[src/rtl/bin_to_bcd_seq.sv]
// bin_to_bcd_seq: sequential double-dabble binary-to-BCD converter, one bit per clock
module bin_to_bcd_seq #(
  parameter int WIDTH  = 8,
  parameter int DIGITS = 3
) (
  input  logic                  clk,
  input  logic                  rst_n,
  input  logic                  start,
  input  logic [WIDTH-1:0]      bin_in,
  output logic                  busy,
  output logic                  done,
  output logic [4*DIGITS-1:0]   bcd_out,
  output logic                  overflow
);
  localparam int CW = (WIDTH > 1) ? $clog2(WIDTH) : 1;
  typedef enum logic {IDLE, SHIFT} state_t;
  state_t              state;
  logic [WIDTH-1:0]    bin_sr, bin_nx;
  logic [4*DIGITS-1:0] bcd_sr, bcd_nx, corr;
  logic [CW-1:0]       cnt;
  logic                ovf_acc, shout;
  always_comb begin
    corr = bcd_sr;
    for (int k = 0; k < DIGITS; k++)
      corr[4*k+:4] = (bcd_sr[4*k+:4] >= 4'd5) ? bcd_sr[4*k+:4] + 4'd3 : bcd_sr[4*k+:4];
    {shout, bcd_nx, bin_nx} = {corr, bin_sr, 1'b0};
  end
  always_ff @(posedge clk or negedge rst_n) begin
    if (!rst_n) begin
      state    <= IDLE;
      busy     <= 1'b0;
      done     <= 1'b0;
      bcd_out  <= '0;
      overflow <= 1'b0;
      bin_sr   <= '0;
      bcd_sr   <= '0;
      cnt      <= '0;
      ovf_acc  <= 1'b0;
    end else begin
      done <= 1'b0;
      if (state == IDLE) begin
        if (start) begin
          bin_sr  <= bin_in;
          bcd_sr  <= '0;
          cnt     <= '0;
          ovf_acc <= 1'b0;
          state   <= SHIFT;
          busy    <= 1'b1;
        end
      end else begin
        bin_sr  <= bin_nx;
        bcd_sr  <= bcd_nx;
        cnt     <= cnt + CW'(1);
        ovf_acc <= ovf_acc | shout;
        if (cnt == CW'(WIDTH-1)) begin
          bcd_out  <= bcd_nx;
          overflow <= ovf_acc | shout;
          done     <= 1'b1;
          state    <= IDLE;
          busy     <= 1'b0;
        end
      end
    end
  end
endmodule

[config.mk]
export PLATFORM = asap7
export DESIGN_NAME = bin_to_bcd_seq
export DESIGN_NICKNAME = d
export VERILOG_FILES = /design/src/rtl/bin_to_bcd_seq.sv
export SDC_FILE = /design/constraint.sdc
export NUM_CORES = 1
export LEC_CHECK = 0
export BUFFER_PORTS_ARGS = -buffer_cell BUFx2_ASAP7_75t_R
export CORE_UTILIZATION = 35
export CORNER = BC
export CTS_CLUSTER_SIZE = 16
export DETAILED_ROUTE_END_ITERATION = 6
export GPL_TIMING_DRIVEN = 0
export PLACE_DENSITY = 0.52
export SETUP_SLACK_MARGIN = 40.0
export SLEW_MARGIN = 30
export SYNTH_ARGS = -nofsm -noshare
export SYNTH_HDL_FRONTEND = slang
export SYNTH_SLANG_ARGS = --single-unit
[constraint.sdc]
# times in ps, capacitances in fF
create_clock -name clk -period 447 [get_ports clk]
set_input_delay 22.35 -clock clk [delete_from_list [all_inputs] [get_ports clk]]
set_output_delay 22.35 -clock clk [all_outputs]
set_load 5 [all_outputs]
* Yosys cells after proc, flatten, opt, wreduce, memory -nomap -nowiden
Index checks and enable logic that the tools add are counted.
** Operators by class
- Multiplexer cells :: 19
- Reduce and logical (&&, ||, !) cells :: 3
- Equal/unequal tests :: 2
- $add $sub $neg :: 4
- Bitwise gates (word level) :: 1
- $lt $le $gt $ge :: 3
** Operator list (number)
- two-way mux 12 bit :: 2
- two-way mux 8 bit :: 2
- adder 4 x 2 -> 4 bit, second input constant :: 3
- >= comparator 4 x 3 -> 1 bit, second input constant :: 3
- two-way mux 4 bit :: 3
- two-way mux 1 bit :: 10
- two-way mux 3 bit :: 2
- AND reduction 2 bit :: 2
- adder 3 x 1 -> 3 bit, second input constant :: 1
- == test 3 bit, second input constant :: 1
- != test 2 x 1 -> 1 bit, second input constant :: 1
- nonzero test 2 bit :: 1
- OR 1 bit :: 1
** Word-level totals
- Word-level logic and storage cells :: 41
- Input bits :: 11
- Bits in registers :: 40
- Output and inout port bits :: 15

* Depth between registers and ports, before layout
Gate-level depths: netlist (run 1).
- Depth in word-level cells :: 4
- Mapped depth :: 5
- Gate-level depth less buffers :: 4

* Least setup slack after synthesis (run 1)
Ideal clock, no wire load.
- Kind :: flip-flop to flip-flop
- From :: reg cnt[0]
- To :: reg bcd_out[1]
- Buffers on the path :: 1
- Data arrival time :: 142.1 ps
- Data required time :: 432.4 ps
- Cell stages (with the launch flop) :: 5
- Setup time :: 14.6 ps
- Period minus slack after synthesis :: 156.8 ps
- Setup slack :: 290.2 ps
- Cell sequence :: DFFASRHQNx1 OR4x2 BUFx6f NAND2x1 OA21x2
** On the way
- Cells in the longest elaborated chain, start to end :: 2
** Ends and longest elaborated chain
- from (decl) :: line 20 : logic [CW-1:0] cnt;
- from (signal assigned) :: line 53 : cnt <= cnt + CW'(1);
- == test 3 bit :: line 55 : if (cnt == CW'(WIDTH-1)) begin
- AND reduction 2 bit (no source line)
- to (signal assigned) :: line 56 : bcd_out <= bcd_nx;
- to (decl) :: line 12 : output logic [4*DIGITS-1:0] bcd_out,
Every way passes these cells.
A chain may end at the register's enable or synchronous reset.

* Worst setup path after layout (run 1)
Same ends and word-level chain as after synthesis.

==> impl_metrics.env, run 1 <==
export IMPL_status="finished clean"
export IMPL_p_leak_nw=16.6
export IMPL_path_clk_slew_ps=27
export IMPL_drtPass1Iterations=2
export IMPL_clockBufferDepth=2
export IMPL_grt_pass1_wl_um=898
export IMPL_p_sw_frac=0.404
export IMPL_synth_seq_cells=40
export IMPL_dp_hpwl_um=371
export IMPL_power_density_mw_per_mm2=21900
export IMPL_port_buffers=25
export IMPL_diodes=0
export IMPL_clk_latency_ps=40
export IMPL_nNetsFinal=278
export IMPL_yosysSeqAreaShare=0.512
export IMPL_die_y_um=11.2
export IMPL_holdWs_ps=3.23
export IMPL_syn_area_sq_um=29.6
export IMPL_yosysMostFrequentCell="DFFASRHQNx1"
export IMPL_yosys_area_top_type_share=0.512
export IMPL_cp_slowest_stage_delay_ps=61
export IMPL_die_area_sq_um=125
export IMPL_yosys_top_cells_area="DFFASRHQNx1 (51%), AOI21x1 (6.7%), NAND2x1 (5.9%), OA211x2 (4.7%), OA21x2 (4.1%)"
export IMPL_setup_violations=0
export IMPL_finalSetupTns_ps=0
export IMPL_rsz0062_at_grt="no"
export IMPL_peakVddDrop_uv=4050
export IMPL_cp_arrival_ps=201
export IMPL_die_w_um=11.2
export IMPL_power_share_combinational=0.499
export IMPL_m4_length_um=29
export IMPL_critPathKind="flop to flop"
export IMPL_ant_nets=0
export IMPL_fin_crit_sh=0.387
export IMPL_cts_tree="built"
export IMPL_gr_total_overflow=0
export IMPL_yosys_area_top_type="DFFASRHQNx1"
export IMPL_start_kind="flop"
export IMPL_drt_iter0_drc=61
export IMPL_synthFlopType="DFFASRHQNx1"
export IMPL_wirelength_um=537
export IMPL_grt_max_degree=41
export IMPL_worst_pin_slew_ps=134
export IMPL_slew_headroom=0.582
export IMPL_cp_top_family="flip-flops"
export IMPL_num_rows=33
export IMPL_critPathBufInv=1
export IMPL_cts_resized=0
export IMPL_cap_viol_max_count=0
export IMPL_hold_viol=0
export IMPL_cts_buffers=5
export IMPL_core_sq_um=81.3
export IMPL_slew_viol_final=0
export IMPL_synthTopCellsByCount="DFFASRHQNx1 (40), INVx1 (27), NAND2x1 (20)"
export IMPL_skew_ps=3.81
export IMPL_dr_wl_m3_um=253
export IMPL_fin_crit_ps=173
export IMPL_cts_setup_buffers=0
export IMPL_cts_htree_levels=2
export IMPL_crit_path_end_kind="flop"
export IMPL_layout_drive_gt1_share=0.306
export IMPL_cts_num_sinks=40
export IMPL_ios=26
export IMPL_cp_slowest_cell="DFFASRHQNx1"
export IMPL_routedWlPerCell_um=1.61
export IMPL_drc=0
export IMPL_grt_pass1_vias=1896
export IMPL_cts_root_buf="BUFx2"
export IMPL_cp_max_fo=10
export IMPL_p_sw_mw=0.319
export IMPL_p_int_mw=0.472
export IMPL_worstPathCellList="OR4x2, BUFx6f, NAND2x1, OA21x2"
export IMPL_syn_inst=195
export IMPL_fmax_ghz=5.79
export IMPL_track_usage=0.0564
export IMPL_wl_m2_um=233
export IMPL_routed_via_count=1950
export IMPL_yosysWarnings=1
export IMPL_min_path_type="primary input to async pin"
export IMPL_async_flop_share=1.00
export IMPL_area_growth_pct=22.1
export IMPL_cp_required_ps=475
export IMPL_clock_power_share=0.127
export IMPL_synth_cell_type_count=23
export IMPL_p_seq_frac=0.373
export IMPL_finalWeightedCongestion=0.511
export IMPL_viasPerCell=5.84
export IMPL_synth_avg_cell_area_sq_um=0.152
export IMPL_start_util=0.364
export IMPL_fillCellCount=443
## repair_timing
item / CTS / global route
hold buffers: 1 / 0
setup endpoints to repair: 0 / 0
endpoints found under the hold margin: 1 / 0
## layout by cell type, fill, tap and decap left out, drive strengths merged
cell and instances:
XNOR2 1, OA211 12, INV 28, NAND2 21, OR4 1, AOI21 17, OAI21 6, AO32 2
AND3 5, AO21 7, DFFASRHQN 40, NOR2 1, TIEHI 40, OR3 13, BUF 43, OAI22 7
AND2 11, AO22 1, OA21 12
## layout make-up
type	count	area, sq um	area share
inverter	28	1.24	0.0343
tap	66	1.92	0.0533
sequential	40	15.2	0.420
timing repair buffer	26	1.90	0.0525
multi-input combinational	117	12.3	0.340
buffer	9	0.875	0.0242
tie	40	1.75	0.0484
clock buffer	8	1.01	0.0278
## final timing paths
check	startpoint	end	slack (ps)	cells after the start
max	cnt[0]$_DFFE_PN0P_	bcd_out[1]$_DFFE_PN0P_	274	4
min	rst_n	bin_sr[1]$_DFFE_PN0P_	3	1
max reg2reg	cnt[0]$_DFFE_PN0P_	bcd_out[1]$_DFFE_PN0P_	274	4
min reg2reg	bcd_out[8]$_DFFE_PN0P_	bcd_out[8]$_DFFE_PN0P_	38	1
max in group asynchronous	rst_n	bcd_out[8]$_DFFE_PN0P_	416	1
min in group clk	bin_in[7]	bin_sr[7]$_DFFE_PN0P_	7	4
## worst register-to-register path, delay by kind of cell (launching register included)
kind | cells | stage delay [ps]
buffers and inverters | 1 | 25
flip-flops | 1 | 61
AO/OA/AOI/OAI | 1 | 17
AND/OR/NAND/NOR | 2 | 60
## routing by layer
| metal | global-route usage | vias to the layer above | share of wire |
|---|---|---|---|
| M5 | 0.0179 | 0 | 0.037 |
| M7 | 0 | - | 0 |
| M3 | 0.109 | 59 | 0.47 |
| M6 | 0 | 0 | 0 |
| M4 | 0.0175 | 24 | 0.054 |
| M2 | 0.132 | 1109 | 0.43 |
| M1 | - | 758 | - |
## per-stage QoR
step | utilization | total power [mW] | cells | worst slack, ps | cell area (sq um)
after floorplan | - | 0.631 | 234 | 290 | 31.3
after CTS | 0.444 | 0.797 | 334 | 273 | 36.1
final | 0.444 | 0.791 | 334 | 274 | 36.1
after detailed placement | 0.431 | 0.698 | 325 | 278 | 35.1
after global placement | 0.431 | 0.697 | 325 | 277 | 35.1
after global routing | 0.444 | 0.823 | 334 | 267 | 36.1
## registers in the layout, summed over array words and instances, names as in the netlist
| name | count |
|---|---|
| cnt | 3 |
| bcd_sr | 12 |
| busy | 1 |
| bin_sr | 8 |
| done | 1 |
| state | 1 |
| ovf_acc | 1 |
| overflow | 1 |
| bcd_out | 12 |
## kinds of logic after synthesis
group | share of synthesized area
AOI/OAI and AO/OA | 0.247
other | 0.00148
xor gates and xnor gates | 0.00542
and+or+nand+nor | 0.163
DFF | 0.512
buffers and inverters | 0.0714
## power by group through the flow
stage	sequential [mW]	clock, mW	combinational [mW]
floorplan	0.291	0	0.340
finish	0.295	0.101	0.395
global placement	0.299	0	0.397
global route	0.301	0.107	0.415
CTS	0.295	0.102	0.399
detailed placement	0.299	0	0.398
Power figures use the tool's default switching activity.
==> inputs of run 2 (changes only) <==
clock period = 181 ps   (was 447 ps; I/O delays follow)
==> impl_metrics.env, run 2 (synthesis results as in run 1) <==
export IMPL_slew_viol_final=0
export IMPL_peakVddDrop_uv=9340
export IMPL_cts_htree_levels=2
export IMPL_start_kind="flop"
export IMPL_place_area_sq_um=35.1
export IMPL_largestRegisters="bcd_out (12), bcd_sr (12), bin_sr (8)"
export IMPL_holdWs_ps=-0.352
export IMPL_grt_pass1_wl_um=945
export IMPL_p_leak_nw=20.7
export IMPL_die_area_sq_um=125
export IMPL_layout_drive_gt1_share=0.400
export IMPL_routedWlPerCell_um=1.55
export IMPL_rsz0062_at_grt="yes"
export IMPL_dp_hpwl_um=372
export IMPL_cts_num_sinks=40
export IMPL_crit_path_end_kind="flop"
export IMPL_layout_common_cells="BUFx2 (47), DFFASRHQNx1 (40), TIEHIx1 (40)"
export IMPL_worst_pin_slew_ps=133
export IMPL_cts_buffers=5
export IMPL_rrSetupSlack_ps=23
export IMPL_clockBufferDepth=2
export IMPL_diodes=0
export IMPL_ant_nets=0
export IMPL_core_sq_um=81.3
export IMPL_hold_viol=1
export IMPL_fin_area_sq_um=39.8
export IMPL_grt_max_degree=41
export IMPL_grt_pass1_vias=2042
export IMPL_port_buffers=25
export IMPL_nNetsFinal=315
export IMPL_drtPass1Iterations=4
export IMPL_fillCellCount=448
export IMPL_clk_latency_ps=39
export IMPL_cp_max_fo=6
export IMPL_finalSetupTns_ps=0
export IMPL_wirelength_um=575
export IMPL_critPathKind="flop to flop"
export IMPL_cts_root_buf="BUFx2"
export IMPL_skew_ps=3.46
export IMPL_cp_required_ps=208
export IMPL_min_path_type="primary input to async pin"
export IMPL_cap_viol_max_count=0
export IMPL_path_clk_slew_ps=26
export IMPL_worstPathCellList="BUFx6f, OR4x2, BUFx3, OR3x1, OAI21x1"
export IMPL_fin_crit_ps=158
export IMPL_ios=26
export IMPL_area_growth_pct=34.6
export IMPL_drt_iter0_drc=25
export IMPL_start_util=0.364
export IMPL_viasPerCell=5.77
export IMPL_fmax_ghz=6.33
export IMPL_power_density_mw_per_mm2=52900
export IMPL_cp_arrival_ps=185
export IMPL_die_w_um=11.2
export IMPL_slew_headroom=0.583
export IMPL_cts_tree="built"
export IMPL_track_usage=0.0595
export IMPL_finalWeightedCongestion=0.521
export IMPL_fin_crit_sh=0.872
export IMPL_die_y_um=11.2
export IMPL_cp_slowest_cell="DFFASRHQNx1"
export IMPL_status="finished with violations"
export IMPL_setup_violations=0
export IMPL_routed_via_count=2139
export IMPL_gr_total_overflow=0
export IMPL_violations="negative hold slack"
export IMPL_num_rows=33
export IMPL_final_common_cell="BUFx2"
export IMPL_cp_slowest_stage_delay_ps=45
export IMPL_drc=0
run 2: metrics by stage:
step,hold slack [ps],utilization,instances,power [mW],setup slack [ps]
after global routing,3.00,0.490,371,2.19,18.6
after detailed placement,31.0,0.431,325,1.72,12.0
after CTS,3.64,0.474,362,2.03,21.6
after floorplan,-7.85,-,234,1.56,24.4
final,-0.352,0.490,371,2.11,23.1
after global placement,31.2,0.431,325,1.72,11.5
run 2: power by group:
group,internal [mW],total (mW),switching (mW)
Clock,0.0762,0.184,0.108
Combinational,0.627,1.22,0.597
Sequential,0.563,0.699,0.135
run 2: worst paths after layout:
kind / from / end / depth (start not counted)
setup reg to reg: state$_DFF_PN0_ / bcd_out[4]$_DFFE_PN0P_ / 5
max in group asynchronous: rst_n / bcd_sr[3]$_DFFE_PN0P_ / 2
hold reg to reg: bin_sr[3]$_DFFE_PN0P_ / bin_sr[4]$_DFFE_PN0P_ / 1
hold / removal: rst_n / bin_sr[1]$_DFFE_PN0P_ / 2
setup / recovery: state$_DFF_PN0_ / bcd_out[4]$_DFFE_PN0P_ / 5
min in group clk: bin_in[4] / bin_sr[4]$_DFFE_PN0P_ / 5
run 2: layout make-up:
cell class / instances / area [sq um] / area share
sequential: 40 / 15.2 / 0.381
multi-input combinational: 117 / 12.5 / 0.313
tie: 40 / 1.75 / 0.0439
buffer: 9 / 1.12 / 0.0282
timing repair buffer: 63 / 5.41 / 0.136
inverter: 28 / 1.31 / 0.0329
tap: 66 / 1.92 / 0.0483
clock buffer: 8 / 0.685 / 0.0172
run 2: what timing repair did:
| item | CTS | global route |
|---|---|---|
| setup buffers | 16 | 8 |
| pin swaps | 9 | 7 |
| gates resized for setup | 13 | 9 |
| endpoints found under the setup margin | 36 | 30 |
| hold endpoints to repair | 49 | 0 |
| hold buffers | 12 | 0 |
| gates cloned | 1 | 1 |
run 2: routing by layer:
| metal | wire [um] | part of all wire | track usage | vias to the layer above |
|---|---|---|---|---|
| M1 | - | - | - | 832 |
| M2 | 246 | 0.43 | 0.135 | 1206 |
| M3 | 278 | 0.48 | 0.118 | 79 |
| M4 | 31 | 0.054 | 0.0188 | 22 |
| M5 | 19 | 0.033 | 0.0185 | 0 |
| M6 | 0 | 0 | 0 | 0 |
| M7 | 0 | 0 | 0 | - |
run 2: worst max-delay path, delay by kind of cell, from the launching register on:
| family | cells | cell delay [ps] |
|---|---|---|
| simple gates | 2 | 58 |
| flops | 1 | 45 |
| buf+inv | 2 | 35 |
| compound gates | 1 | 6 |
==> inputs of run 3 (changes only) <==
clock period = 190 ps   (was 181 ps; I/O delays follow)
==> impl_metrics.env, run 3 (synthesis results as in run 1) <==
export IMPL_die_area_sq_um=125
export IMPL_p_leak_nw=19.2
export IMPL_grt_pass1_vias=1940
export IMPL_cts_htree_levels=2
export IMPL_cts_buffers=5
export IMPL_status="finished clean"
export IMPL_power_share_combinational=0.568
export IMPL_die_w_um=11.2
export IMPL_rsz0062_at_grt="yes"
export IMPL_slew_viol_final=0
export IMPL_cp_required_ps=217
export IMPL_track_usage=0.0577
export IMPL_power_density_mw_per_mm2=50200
export IMPL_p_sw_mw=0.787
export IMPL_port_buffers=25
export IMPL_holdWs_ps=1.97
export IMPL_finalWeightedCongestion=0.512
export IMPL_cp_arrival_ps=187
export IMPL_wirelength_um=583
export IMPL_layout_drive_gt1_share=0.385
export IMPL_p_int_mw=1.17
export IMPL_power_mw=1.95
export IMPL_fin_crit_sh=0.842
export IMPL_ant_nets=0
export IMPL_finalSetupTns_ps=0
export IMPL_start_util=0.364
export IMPL_p_sw_frac=0.403
export IMPL_hold_viol=0
export IMPL_num_rows=33
export IMPL_path_clk_slew_ps=28
export IMPL_crit_path_end_kind="flop"
export IMPL_largestRegisters="bcd_out (12), bcd_sr (12), bin_sr (8)"
export IMPL_layout_common_cells="BUFx2 (49), DFFASRHQNx1 (40), TIEHIx1 (40)"
export IMPL_die_y_um=11.2
export IMPL_fmax_ghz=6.25
export IMPL_fin_crit_ps=160
export IMPL_drt_iter0_drc=105
export IMPL_final_common_cell="BUFx2"
export IMPL_core_sq_um=81.3
export IMPL_cts_num_sinks=40
export IMPL_clockBufferDepth=2
export IMPL_viasPerCell=5.89
export IMPL_finalWorstSetupSlack_ps=30.0
export IMPL_area_growth_pct=31.4
export IMPL_fillCellCount=450
export IMPL_startpoint="state$_DFF_PN0_"
export IMPL_routedWlPerCell_um=1.59
export IMPL_utilization=0.478
export IMPL_cts_root_buf="BUFx2"
export IMPL_grt_max_degree=41
export IMPL_clk_latency_ps=40
export IMPL_gr_total_overflow=0
export IMPL_grt_pass1_wl_um=918
export IMPL_diodes=0
export IMPL_slew_headroom=0.592
export IMPL_cp_max_fo=6
export IMPL_setup_violations=0
export IMPL_cap_viol_max_count=0
export IMPL_cts_tree="built"
export IMPL_skew_ps=4.05
export IMPL_routed_via_count=2161
export IMPL_r2r_start="state$_DFF_PN0_"
export IMPL_min_path_type="primary input to async pin"
export IMPL_drtPass1Iterations=2
export IMPL_p_seq_frac=0.342
export IMPL_peakVddDrop_uv=8910
export IMPL_nNetsFinal=311
export IMPL_clock_power_share=0.090
export IMPL_ios=26
export IMPL_dp_hpwl_um=373
export IMPL_worst_pin_slew_ps=130
export IMPL_critPathKind="flop to flop"
export IMPL_drc=0
export IMPL_post_place_ws_ps=19.0
export IMPL_start_kind="flop"
==> run 3: changes by cell type in the layout (fill, tap and decap cells not counted), moves of 2 or more <==
cell     previous run  this run
BUFx12f             2         0
BUFx6f              7         5
BUFx3              21        19
BUFx2              47        49
==> run 3: layout make-up <==
class	instances	area [sq um]	share of cell area
tie	40	1.75	0.0450
tap	66	1.92	0.0495
timing repair buffer	59	4.68	0.120
buffer	9	1.01	0.0259
multi-input combinational	117	12.5	0.320
sequential	40	15.2	0.390
clock buffer	8	0.685	0.0176
inverter	28	1.24	0.0319
==> run 3: per-stage QoR <==
stage	std cells	cell area [sq um]
floorplan	234	31.3
global placement	325	35.1
detailed placement	325	35.1
CTS	360	38.1
global route	367	38.9
finish	367	38.9
==> run 3: routing by layer <==
metal  vias up  wire length, um  track usage
M7           -                0            0
M6           0                0            0
M5           0               15       0.0179
M4          14               42       0.0205
M3          80              293        0.113
M2        1243              231        0.131
M1         824                -            -
==> run 3: worst max-delay path, stage by stage, from the launching register on <==
cell and delay, ps:
DFFASRHQNx1 46, BUFx6f 16, OR4x2 37, BUFx3 19, OR3x1 21, OAI21x1 6
==> run 3: power by group through the flow <==
stage                     registers [mW]  clock network (mW)  logic, mW
after floorplan                    0.685                   0      0.799
after global placement             0.705                   0      0.932
after detailed placement           0.706                   0      0.936
after CTS                          0.676               0.179       1.06
after global routing               0.681               0.187       1.16
final                              0.668               0.176       1.11
==> run 3: final timing paths <==
path	to	cells past startpoint	slack [ps]
setup / recovery	bcd_out[4]$_DFFE_PN0P_	5	30
hold / removal	bcd_out[1]$_DFFE_PN0P_	2	2
setup reg to reg	bcd_out[4]$_DFFE_PN0P_	5	30
hold reg to reg	bin_sr[6]$_DFFE_PN0P_	1	38
max in group asynchronous	bcd_sr[8]$_DFFE_PN0P_	2	161
min in group clk	bin_sr[3]$_DFFE_PN0P_	5	7
==> run 3: what timing repair did <==
| action | 4_1_cts | 5_1_grt |
|---|---|---|
| pin swaps | 1 | 4 |
| setup buffers | 13 | 6 |
| cloned | 2 | 1 |
| resized for setup | 7 | 4 |
| endpoints found under the hold margin | 49 | 0 |
| hold buffers | 12 | 0 |
| setup endpoints to repair | 27 | 24 |
